[config.mk]
export PLATFORM = ihp-sg13g2
export DESIGN_NAME = rr_packet_arbiter
export DESIGN_NICKNAME = d
export VERILOG_FILES = /design/src/rtl/rr_packet_arbiter.sv
export SDC_FILE = /design/constraint.sdc
export NUM_CORES = 1
export LEC_CHECK = 0
export BUFFER_PORTS_ARGS = -buffer_cell sg13g2_buf_2
export CAP_MARGIN = 0
export CORE_UTILIZATION = 40
export DETAILED_ROUTE_END_ITERATION = 10
export PLACE_DENSITY_LB_ADDON = 0.15
export SLEW_MARGIN = 20
export SYNTH_ARGS = -nofsm -noshare
export SYNTH_HDL_FRONTEND = slang
export SYNTH_SLANG_ARGS = --single-unit
[constraint.sdc]
create_clock -name i_clk -period 1.9 [get_ports i_clk]
set_input_delay 0.19 -clock i_clk [delete_from_list [all_inputs] [get_ports i_clk]]
set_output_delay 0.19 -clock i_clk [all_outputs]
set_load 0.005 [all_outputs]
[src/rtl/rr_packet_arbiter.sv]
// rr_packet_arbiter: round-robin, packet-locked arbiter for one mesh-router
// output port. The winner keeps the grant until its tail flit transfers or
// until it has stalled for TIMEOUT cycles. Every release spends one cycle idle.
module rr_packet_arbiter #(
  parameter  int N       = 5,
  parameter  int TIMEOUT = 16,
  parameter  int CW      = $clog2(TIMEOUT+1),
  localparam int IW      = $clog2(N)
) (
  input  logic          i_clk,
  input  logic          i_reset_n,
  input  logic [N-1:0]  i_req,
  input  logic [N-1:0]  i_tail,
  input  logic          i_out_ready,
  output logic [N-1:0]  o_grant,
  output logic [IW-1:0] o_grant_idx,
  output logic          o_locked,
  output logic          o_xfer,
  output logic          o_timeout
);

  typedef enum logic {S_IDLE, S_LOCKED} state_t;

  state_t                r_state, w_state_nxt;
  logic [N-1:0]          r_grant, w_grant_nxt;
  logic [IW-1:0]         r_idx, w_idx_nxt;
  logic [IW-1:0]         r_ptr, w_ptr_nxt;
  logic [CW-1:0]         r_cnt, w_cnt_nxt;
  logic                  r_timeout, w_timeout_nxt;

  logic [N-1:0][IW-1:0]  w_rot;     // w_rot[k] = (ptr + k) mod N
  logic [N-1:0]          w_hit;     // request seen at rotated slot k
  logic                  w_win_vld;
  logic [IW-1:0]         w_win;
  logic                  w_g_req;
  logic                  w_g_tail;
  logic [IW-1:0]         w_ptr_inc;

  // Rotated search order: slot 0 is the current priority holder.
  for (genvar k = 0; k < N; k++) begin : g_rot
    assign w_rot[k] = (int'(r_ptr) + k >= N) ? IW'(int'(r_ptr) + k - N)
                                             : IW'(int'(r_ptr) + k);
    assign w_hit[k] = i_req[w_rot[k]];
  end

  // Pick the lowest rotated slot with a request; scanning high to low lets
  // the last hit written be the one closest to ptr.
  always_comb begin
    w_win_vld = 1'b0;
    w_win     = '0;
    for (int k = N-1; k >= 0; k--) begin
      if (w_hit[k]) begin
        w_win_vld = 1'b1;
        w_win     = w_rot[k];
      end
    end
  end

  // Grant is one-hot, so masking selects the holder's req/tail without a mux.
  assign w_g_req   = |(r_grant & i_req);
  assign w_g_tail  = |(r_grant & i_tail);
  assign w_ptr_inc = (r_idx == IW'(N-1)) ? '0 : r_idx + 1'b1;

  // Next-state and next-output logic; a release always lands in IDLE.
  always_comb begin
    w_state_nxt   = r_state;
    w_grant_nxt   = r_grant;
    w_idx_nxt     = r_idx;
    w_ptr_nxt     = r_ptr;
    w_cnt_nxt     = r_cnt;
    w_timeout_nxt = 1'b0;
    case (r_state)
      S_IDLE: begin
        if (w_win_vld) begin
          w_state_nxt = S_LOCKED;
          w_grant_nxt = N'(1) << w_win;
          w_idx_nxt   = w_win;
          w_cnt_nxt   = '0;
        end
      end
      S_LOCKED: begin
        if (o_xfer) begin
          w_cnt_nxt = '0;
          if (w_g_tail) begin
            w_state_nxt = S_IDLE;
            w_grant_nxt = '0;
            w_idx_nxt   = '0;
            w_ptr_nxt   = w_ptr_inc;
          end
        end else if (r_cnt == CW'(TIMEOUT-1)) begin
          // Holder stalled too long: drop it and move priority past it.
          w_state_nxt   = S_IDLE;
          w_grant_nxt   = '0;
          w_idx_nxt     = '0;
          w_ptr_nxt     = w_ptr_inc;
          w_cnt_nxt     = '0;
          w_timeout_nxt = 1'b1;
        end else begin
          w_cnt_nxt = r_cnt + 1'b1;
        end
      end
      default: begin
        w_state_nxt = S_IDLE;
        w_grant_nxt = '0;
        w_idx_nxt   = '0;
        w_cnt_nxt   = '0;
      end
    endcase
  end

  // State and output registers; reset abandons any packet in flight.
  always_ff @(posedge i_clk or negedge i_reset_n) begin
    if (!i_reset_n) begin
      r_state   <= S_IDLE;
      r_grant   <= '0;
      r_idx     <= '0;
      r_ptr     <= '0;
      r_cnt     <= '0;
      r_timeout <= 1'b0;
    end else begin
      r_state   <= w_state_nxt;
      r_grant   <= w_grant_nxt;
      r_idx     <= w_idx_nxt;
      r_ptr     <= w_ptr_nxt;
      r_cnt     <= w_cnt_nxt;
      r_timeout <= w_timeout_nxt;
    end
  end

  assign o_grant     = r_grant;
  assign o_grant_idx = r_idx;
  assign o_locked    = (r_state == S_LOCKED);
  assign o_xfer      = w_g_req & i_out_ready;
  assign o_timeout   = r_timeout;

  a_onehot: assert property (@(posedge i_clk) disable iff (!i_reset_n)
    $onehot0(r_grant));
  a_locked: assert property (@(posedge i_clk) disable iff (!i_reset_n)
    o_locked == (r_grant != '0));
  a_tmo: assert property (@(posedge i_clk) disable iff (!i_reset_n)
    r_timeout |-> $past(o_locked));

endmodule

==> out/metrics.csv, run 1 <==
stage;metric;value;unit
clock_tree;Post-CTS Resized;0;
logic_synthesis;Synth area leader;dfrbpq_1;
timing;pins over their fanout limit;0;
clock_tree;Max Buffers Root-to-Sink;2;
timing;number of setup violations in the final report;0;
layout;ant diodes;0;
setup_path;crit-path max cell delay;0.26;ns
power;PD cells;669;nW/um2
grt;GRT Total Usage;6.22;%
clock_tree;clk sink count;17;
route;Via Count;1701;
logic_synthesis;Area contributors post-synth;dfrbpq_1 27%, o21ai_1 7.3%, a21o_1 5.7%;
layout;Final Util;45.4;%
timing;Max-slew headroom;89.0;%
die;die height;123;um
clock_tree;total CTS buffers;5;
layout;leading cell type in the layout, fill and taps excluded;buf_2;
place;post-detail-place hpwl;5.32;mm
clock_tree;CTS tree;built;
timing;final hold violation count;0;
clock_tree;clock-pin slew on the worst setup and hold paths;0.04;ns
grt;pin count of the biggest net entering global routing;9;
power;LEAKAGE;261;nW
die;row count;22;
setup_path;startpoint types;flip-flop;
outcome;outcome;complete, no violations;
logic_synthesis;flops & latches, synth;17;
setup_path;WS Path Type;flip-flop to flip-flop;
route;WL final;6.70;mm
route;drt wl/cell;25.2;um
logic_synthesis;Mean Syn Cell Area;13.9;um2
die;initial core utilization;42.6;%
route;Metal3 wire len;3.19;mm
setup_path;Cell Chain, Critical Path;buf_2 -> and2_2 -> or4_1 -> nand4_1 -> o21ai_1 -> or4_2 -> nand4_1 -> o21ai_1;
flow_run;max cap viols;0;
logic_synthesis;ys flop type;dfrbpq_1;
die;die width;123;um
timing;skew final;0.00650;ns
timing;Final min period;1.71;ns
route;First-pass DRT Iterations;4;
logic_synthesis;post-synthesis sequential area ratio;26.9;%
clock_tree;worst skew pair latency;0.19;ns
route;number of remaining DRC errors;0;
logic_synthesis;synthesis warning total;1;
layout;commonest non-fill, non-tap cells in the layout;27 x buf_2, 25 x o21ai_1, 22 x buf_1;
setup_path;CP Data Required Time;1.94;ns
die;Die Area;15100;um2
grt;first-pass GRT wire length;11.1;mm
timing;setup repair after global routing missed its margin;false;
setup_path;critical path peak fanout;8;
layout;nets;278;
timing;Final WS setup;0.186;ns
route;Metal2 WL;3.44;mm
logic_synthesis;share of the synthesized area in the top cell type;26.9;%
timing;TNS Setup;0;ns
clock_tree;Post-CTS Repair Setup Buffers;0;
logic_synthesis;Cell Area, Synth;3100;um2
layout;share of layout cells above drive strength 1;18.8;%
route;Vias/cell;6.39;
timing;Max Clock Freq;0.584;GHz
clock_tree;H-tree Lvls;2;
route;Iteration-0 DRC Markers;107;
grt;initial antenna violation count;0;
logic_synthesis;Synth Instances;223;
route;routed wl Metal4;73;um
place;post-place setup slack;0.238;ns
setup_path;Critical Path AT;1.76;ns
die;core area;7260;um2
clock_tree;hold buffer count at CTS;0;
place;Buffers on Ports;23;
grt;total gr overflow;0;
grt;vias in the first global route;1790;
logic_synthesis;Yosys cell types;38;
setup_path;critical path's slowest cell;dfrbpq_1;
power;peak supply drop;6.78;mV
die;# Taps;0;
logic_synthesis;net count after synthesis;236;
place;Routability Congestion;0.472;
setup_path;Worst Setup End Kind;flip-flop;
die;I/O pins;24;
route;ANT nets after route;0;
timing;Slew Viols, Final;0;
layout;P&R area growth vs syn;6.56;%
min_path;worst hold path type;primary input to asynchronous set/reset pin;
timing;Final Cycle Share;90.2;%
clock_tree;Root Buffer;buf_4;
timing;Worst Max-Slew Pin Slew;0.277;ns
==> layer usage <==
layer   track usage [%]  share of wire, %  vias up
Metal5                0                 0        -
Metal2             14.9                51      787
Metal4                0               1.1        0
Metal3             10.5                48       19
Metal1                -                 -      895
==> report_power, final <==
group,internal (W),total (W),switching (W)
Clock,0.000101,0.000187,0.0000857
Combinational,0.000546,0.00124,0.000691
Sequential,0.000667,0.000783,0.000116
==> stage by stage <==
step                cell area, um2  total power [W]  hold WS (ns)  cells
floorplan                     3100          0.00178         0.267    223
global placement              3210          0.00203         0.277    258
detailed placement            3210          0.00200         0.279    258
CTS                           3300          0.00220         0.187    266
global route                  3300          0.00239         0.177    266
finish                        3300          0.00221         0.187    266
==> state kept, by name (all words and copies together) (netlist names) <==
register     flops
o_locked         1
r_ptr            3
r_cnt            5
o_timeout        1
o_grant_idx      2
o_grant          5
==> final cells by class <==
| class | instances | area (um2) |
|---|---|---|
| clock buffers | 5 | 72.6 |
| clock inverters | 3 | 16.3 |
| fillers | 464 | 3960 |
| inverters | 13 | 72.6 |
| multi-input cells | 177 | 1860 |
| flip-flops and latches | 17 | 833 |
| repair buffers | 51 | 443 |
==> critical path: cells and delay by family (launching register included) <==
family / cells / cell delay [ns]
AO/OA/AOI/OAI: 2 / 0.32
flip-flops: 1 / 0.26
AND/OR/NAND/NOR: 5 / 0.82
buffers and inverters: 1 / 0.17
==> cells by family after synthesis <==
group,after synthesis,synth area share [%]
multiplexers,8,4.80
XOR/XNOR,5,2.34
flip-flops,17,26.9
AND/OR/NAND/NOR,92,28.6
AO/OA/AOI/OAI,72,24.4
buffers and inverters,29,12.9
==> worst paths after layout <==
path                                 startpoint                     end  slack [ns]  depth (start not counted)
hold / removal                        i_reset_n     o_timeout$_DFF_PN0_        0.19                          1
max in group asynchronous             i_reset_n  o_grant[0]$_DFFE_PN0P_        1.41                          2
min in group i_clk         r_cnt[4]$_DFFE_PN0P_    r_cnt[4]$_DFFE_PN0P_        0.29                          1
hold reg to reg            r_cnt[4]$_DFFE_PN0P_    r_cnt[4]$_DFFE_PN0P_        0.29                          1
setup / recovery           r_ptr[0]$_DFFE_PN0P_  o_grant[2]$_DFFE_PN0P_        0.19                          8
setup reg to reg           r_ptr[0]$_DFFE_PN0P_  o_grant[2]$_DFFE_PN0P_        0.19                          8
==> cell usage after synthesis (2+ instances only) <==
cell type  instances
o21ai_1           25
nand2_1           21
dfrbpq_1          17
a21o_1            14
a21oi_1           14
a22oi_1           14
inv_1             12
nand3_1           12
nand2b_1           7
nor2_1             7
nor2b_1            7
buf_8              6
mux2_1             6
nand4_1            6
a221oi_1           5
and2_1             5
buf_4              5
nor2b_2            5
xnor2_1            5
nor3_1             3
or2_1              3
buf_1              2
buf_16             2
mux2_2             2
nand3b_1           2
nor2_2             2
nor4_2             2
or3_1              2
Note: power is estimated with default switching activity, not from simulation.
==> run 2: changes to the inputs <==
==> constraint.sdc (replaced) <==
create_clock -name i_clk -period 1.9 [get_ports i_clk]
set_input_delay 0.095 -clock i_clk [delete_from_list [all_inputs] [get_ports i_clk]]
set_output_delay 0.095 -clock i_clk [all_outputs]
set_load 0.005 [all_outputs]
==> out/metrics.csv, run 2 (synthesis gave the netlist of run 1 again) <==
stage;metric;value;unit;change
clock_tree;CTS tree;built;;
layout;Fill cells;457;;-1.5%
flow_run;max cap viols;0;;unchanged
layout;leading cell type in the layout, fill and taps excluded;buf_1;;
clock_tree;Root Buffer;buf_4;;
layout;commonest non-fill, non-tap cells in the layout;27 x buf_1, 26 x buf_2, 25 x o21ai_1;;
place;post-detail-place hpwl;5.28;mm;-0.61%
die;initial core utilization;42.6;%;unchanged
power;LEAKAGE;263;nW;+0.59%
route;First-pass DRT Iterations;4;;unchanged
place;post-place setup slack;0.115;ns;-0.124 ns
power;part of the power in registers;35.4;%;about the same
setup_path;WS Path Type;flip-flop to flip-flop;;
route;Iteration-0 DRC Markers;148;;+38%
place;Post-Place Cells;255;;-1.2%
clock_tree;clk sink count;17;;unchanged
setup_path;reg-to-reg startpoint;r_ptr[0]$_DFFE_PN0P_;;
timing;number of setup violations in the final report;0;;unchanged
timing;skew final;0.00295;ns;-0.00355 ns
clock_tree;worst skew pair latency;0.18;ns;about the same
power;switching power;0.000895;W;+0.31%
die;die height;123;um;unchanged
die;Die Area;15100;um2;unchanged
clock_tree;clock-pin slew on the worst setup and hold paths;0.04;ns;about the same
setup_path;critical path peak fanout;8;;unchanged
setup_path;cells on worst reg2reg path;10;;+2
layout;Layout Cells excl Fill;269;;+1.1%
grt;pin count of the biggest net entering global routing;9;;unchanged
die;# Taps;0;;unchanged
timing;Slew Viols, Final;0;;unchanged
clock_tree;total CTS buffers;5;;unchanged
route;ANT nets after route;0;;unchanged
power;Sw Share;40.4;%;-0.052 points
layout;P&R area growth vs syn;6.68;%;
timing;Final min period;1.78;ns;+0.0687 ns
clock_tree;H-tree Lvls;2;;unchanged
place;Routability Congestion;0.473;;about the same
timing;Max Clock Freq;0.561;GHz;-3.9%
outcome;outcome;complete, no violations;;
timing;Final WS setup;0.118;ns;-0.0687 ns
timing;Final Cycle Share;93.8;%;+3.6 points
grt;GRT Total Usage;6.16;%;-0.066 points
die;die width;123;um;unchanged
timing;Max-slew headroom;88.6;%;-0.38 points
layout;ant diodes;0;;unchanged
timing;Worst Max-Slew Pin Slew;0.286;ns;+0.00942 ns
grt;first-pass GRT wire length;10.8;mm;-2.5%
die;core area;7260;um2;unchanged
place;Buffers on Ports;23;;unchanged
die;I/O pins;24;;unchanged
route;Via Count;1727;;+1.5%
setup_path;r2r endpoint;o_grant_idx[1]$_DFFE_PN0P_;;
setup_path;startpoint types;flip-flop;;
setup_path;CP Data Required Time;1.97;ns;+0.03 ns
setup_path;Worst Setup End Kind;flip-flop;;
layout;share of layout cells above drive strength 1;17.8;%;-0.95 points
timing;pins over their fanout limit;0;;unchanged
power;PD cells;671;nW/um2;+0.33%
route;number of remaining DRC errors;0;;unchanged
setup_path;capture point of the worst path;o_grant_idx[1]$_DFFE_PN0P_;;
power;combinational share of power;56.3;%;+0.3 points
min_path;worst hold path type;primary input to asynchronous set/reset pin;;
power;Clock Power Share;8.3;%;-0.2 points
die;row count;22;;unchanged
route;WL final;6.62;mm;-1.2%
layout;nets;281;;+1.1%
setup_path;Critical Path AT;1.85;ns;+0.09 ns
route;Vias/cell;6.42;;+0.40%
clock_tree;Max Buffers Root-to-Sink;2;;unchanged
setup_path;Crit. Startpoint;r_ptr[0]$_DFFE_PN0P_;;
setup_path;flop2flop setup slack;0.12;ns;-0.07 ns
route;drt wl/cell;24.6;um;-2.3%
grt;vias in the first global route;1759;;-1.7%
grt;initial antenna violation count;0;;unchanged
power;peak supply drop;5.61;mV;-17%
power;internal power;0.00132;W;+0.53%
timing;final hold violation count;0;;unchanged
grt;total gr overflow;0;;unchanged
[run 2: critical path, stage by stage, from the launching register on]
cell	delay, ns
dfrbpq_1	0.26
buf_1	0.19
buf_1	0.18
nand2b_1	0.11
a22oi_1	0.10
or2_1	0.10
nand2_1	0.13
o21ai_1	0.21
nand4_1	0.23
buf_1	0.13
nand2_1	0.03
[run 2: timing repair]
item                                    4_1_cts  5_1_grt
setup buffers                                 0        6
endpoints found under the setup margin        0       11
hold buffers                                  0        0
gates resized for setup                       0        2
[run 2: power groups by stage]
stage | combinational (W) | sequential [W] | clock [W]
3_3_place_gp | 0.00120 | 0.000791 | 0
6_report | 0.00125 | 0.000785 | 0.000184
2_1_floorplan | 0.00104 | 0.000745 | 0
4_1_cts | 0.00119 | 0.000786 | 0.000188
3_5_place_dp | 0.00119 | 0.000792 | 0
5_1_grt | 0.00139 | 0.000803 | 0.000207
[run 2: through the flow]
step	instance area, um2	utilization, %	hold slack [ns]	TNS (ns)	power [W]
6_report	3300	45.5	0.139	0	0.00222
2_1_floorplan	3100	-	0.192	0	0.00178
5_1_grt	3300	45.5	0.133	-0.00522	0.00240
4_1_cts	3250	44.8	0.134	0	0.00217
3_3_place_gp	3160	43.5	0.282	0	0.00199
3_5_place_dp	3160	43.5	0.277	0	0.00198
[run 2: layer usage]
metal   vias up  wire length [um]  track usage (%)
Metal1      901                 -                -
Metal2      780              3300             15.0
Metal3       46              3110             10.2
Metal4        0               211                0
Metal5        -                 0                0
[run 2: layout make-up]
type                    instances  area [um2]  area share (%)
multi-input cells             177        1860            56.4
inverters                      13        72.6            2.20
repair buffers                 54         446            13.5
clock buffers                   5        72.6            2.20
flip-flops and latches         17         833            25.2
clock inverters                 3        16.3           0.494
[run 2: worst min-delay path by stage]
| stage | to | slack (ns) | cells after the start |
|---|---|---|---|
| floorplan | o_grant[0]$_DFFE_PN0P_ | 0.19 | 0 |
| global placement | r_cnt[4]$_DFFE_PN0P_ | 0.28 | 1 |
| detailed placement | r_cnt[4]$_DFFE_PN0P_ | 0.28 | 1 |
| CTS | r_cnt[0]$_DFFE_PN0P_ | 0.13 | 1 |
| global route | r_cnt[0]$_DFFE_PN0P_ | 0.13 | 1 |
| finish | o_grant[4]$_DFFE_PN0P_ | 0.14 | 1 |
==> run 3: changes to the inputs <==
Settings changed: BUFFER_PORTS_ARGS -buffer_cell sg13g2_buf_2 to unset, DONT_BUFFER_PORTS set to 1, PLACE_DENSITY set to 0.58, PLACE_DENSITY_LB_ADDON 0.15 to unset.
==> out/metrics.csv, run 3 (synthesis gave the netlist of run 1 again) <==
stage;metric;value;unit;change
outcome;outcome;finished with violations;;
outcome;failing checks;max-fanout violations;;
clock_tree;worst skew pair latency;0.18;ns;about the same
grt;GRT Total Usage;5.67;%;-0.49 points
layout;Layout Cells excl Fill;236;;-12%
power;peak supply drop;5.50;mV;-2.0%
layout;leading cell type in the layout, fill and taps excluded;o21ai_1;;
die;core area;7260;um2;unchanged
power;PD cells;697;nW/um2;+3.9%
setup_path;Cell Chain, Critical Path;buf_8 -> buf_2 -> nor2b_1 -> or4_1 -> nand4_1 -> o21ai_1 -> or4_2 -> nand4_1 -> o21ai_1;;
layout;P&R area growth vs syn;-1.41;%;
route;Iteration-0 DRC Markers;207;;+40%
layout;Multi-input gate area;1860;um2;unchanged
layout;Reg area;833;um2;unchanged
grt;first-pass GRT wire length;10.0;mm;-7.1%
layout;commonest non-fill, non-tap cells in the layout;25 x o21ai_1, 21 x nand2_1, 17 x dfrbpq_1;;
setup_path;Critical Path AT;1.79;ns;-0.06 ns
setup_path;CP Data Required Time;1.95;ns;-0.02 ns
clock_tree;clk sink count;17;;unchanged
grt;vias in the first global route;1611;;-8.4%
clock_tree;clock-pin slew on the worst setup and hold paths;0.04;ns;about the same
flow_run;max cap viols;0;;unchanged
layout;nets;248;;-12%
timing;Worst Max-Slew Pin Slew;0.370;ns;+0.0839 ns
timing;number of setup violations in the final report;0;;unchanged
route;First-pass DRT Iterations;4;;unchanged
die;initial core utilization;42.6;%;unchanged
clock_tree;Max Buffers Root-to-Sink;2;;unchanged
route;Via Count;1670;;-3.3%
route;WL final;6.26;mm;-5.4%
die;die width;123;um;unchanged
setup_path;crit-path max cell delay;0.23;ns;-0.03 ns
timing;TNS Setup;0;ns;unchanged
timing;pins over their fanout limit;1;;+1
layout;ant diodes;0;;unchanged
die;row count;22;;unchanged
die;I/O pins;24;;unchanged
route;Vias/cell;7.08;;+10%
clock_tree;CTS tree;built;;
setup_path;critical path peak fanout;7;;-1
setup_path;startpoint types;flip-flop;;
die;# Taps;0;;unchanged
grt;initial antenna violation count;0;;unchanged
timing;Slew Viols, Final;0;;unchanged
power;Design Power;0.00213;W;-4.0%
setup_path;WS Path Type;flip-flop to flip-flop;;
timing;Max Clock Freq;0.573;GHz;+2.2%
min_path;worst hold path type;primary input to flip-flop;;
grt;total gr overflow;0;;unchanged
power;LEAKAGE;271;nW;+3.2%
route;drt wl/cell;26.5;um;+7.8%
timing;Max-slew headroom;85.2;%;-3.3 points
route;number of remaining DRC errors;0;;unchanged
grt;pin count of the biggest net entering global routing;18;;+9
timing;Final min period;1.74;ns;-0.0382 ns
place;Routability Congestion;0.532;;+13%
clock_tree;Root Buffer;buf_4;;
timing;final hold violation count;0;;unchanged
route;ANT nets after route;0;;unchanged
die;Die Area;15100;um2;unchanged
setup_path;critical path's slowest cell;dfrbpq_1;;
clock_tree;total CTS buffers;5;;unchanged
place;Buffers on Ports;0;;-100%
die;die height;123;um;unchanged
layout;Fill cells;479;;+4.8%
clock_tree;H-tree Lvls;2;;unchanged
timing;Final Cycle Share;91.8;%;-2.0 points
timing;setup repair after global routing missed its margin;false;;
setup_path;Worst Setup End Kind;flip-flop;;
layout;share of layout cells above drive strength 1;11.4;%;-6.4 points
clock_tree;Post-CTS Resized;0;;unchanged
place;Post-Place Cells;226;;-11%
clock_tree;Post-CTS Repair Setup Buffers;0;;unchanged
timing;skew final;0.00470;ns;+0.00175 ns
place;post-detail-place hpwl;4.84;mm;-8.3%
-- run 3: stage by stage --
step | instance area (um2) | setup slack [ns] | util [%] | hold slack, ns
after floorplan | 3100 | 0.488 | - | 0.192
after global placement | 2930 | 0.190 | 40.4 | 0.198
after global routing | 3050 | 0.0217 | 42.0 | 0.168
after detailed placement | 2930 | 0.212 | 40.4 | 0.200
final | 3050 | 0.156 | 42.0 | 0.156
after CTS | 3020 | 0.173 | 41.6 | 0.00501
-- run 3: report_power, final --
| group | internal [W] | total [W] | switching [W] |
|---|---|---|---|
| sequential | 0.000667 | 0.000787 | 0.000119 |
| clock | 0.000101 | 0.000189 | 0.0000873 |
| combinational | 0.000502 | 0.00115 | 0.000652 |
| total | 0.00127 | 0.00213 | 0.000858 |
-- run 3: routing by layer --
layer | vias to the layer above | track usage (%) | wire length (um)
Metal5 | - | 0 | 0
Metal4 | 0 | 0.214 | 225
Metal2 | 785 | 13.4 | 2900
Metal1 | 835 | - | -
Metal3 | 50 | 9.58 | 3130
-- run 3: path summary, 6_finish.rpt --
check	startpoint	end	slack (ns)	cells after the start
worst min-delay path	i_req[4]	o_grant[4]$_DFFE_PN0P_	0.16	4
min in group asynchronous	i_reset_n	r_ptr[2]$_DFFE_PN0P_	0.49	1
max in group asynchronous	i_reset_n	r_cnt[2]$_DFFE_PN0P_	1.16	1
worst min register to register	r_cnt[4]$_DFFE_PN0P_	r_cnt[4]$_DFFE_PN0P_	0.28	1
worst max register to register	r_ptr[0]$_DFFE_PN0P_	o_grant[3]$_DFFE_PN0P_	0.16	9
worst max-delay path	r_ptr[0]$_DFFE_PN0P_	o_grant[3]$_DFFE_PN0P_	0.16	9
-- run 3: area by class of cell --
type                    instances  share of cell area, %
flip-flops and latches         17                   27.3
repair buffers                 21                   6.42
multi-input cells             177                   61.0
inverters                      13                   2.38
clock inverters                 3                  0.535
clock buffers                   5                   2.38
-- run 3: critical path, delay by kind of cell, from the launching register on --
family / cells / cell delay (ns)
AND/OR/NAND/NOR: 5 / 0.86
flip-flops: 1 / 0.23
AO/OA/AOI/OAI: 2 / 0.30
buffers and inverters: 2 / 0.22
-- run 3: timing repair --
item                                   CTS  global route
hold buffers                             0             2
setup endpoints to repair                0             0
endpoints found under the hold margin    0            13
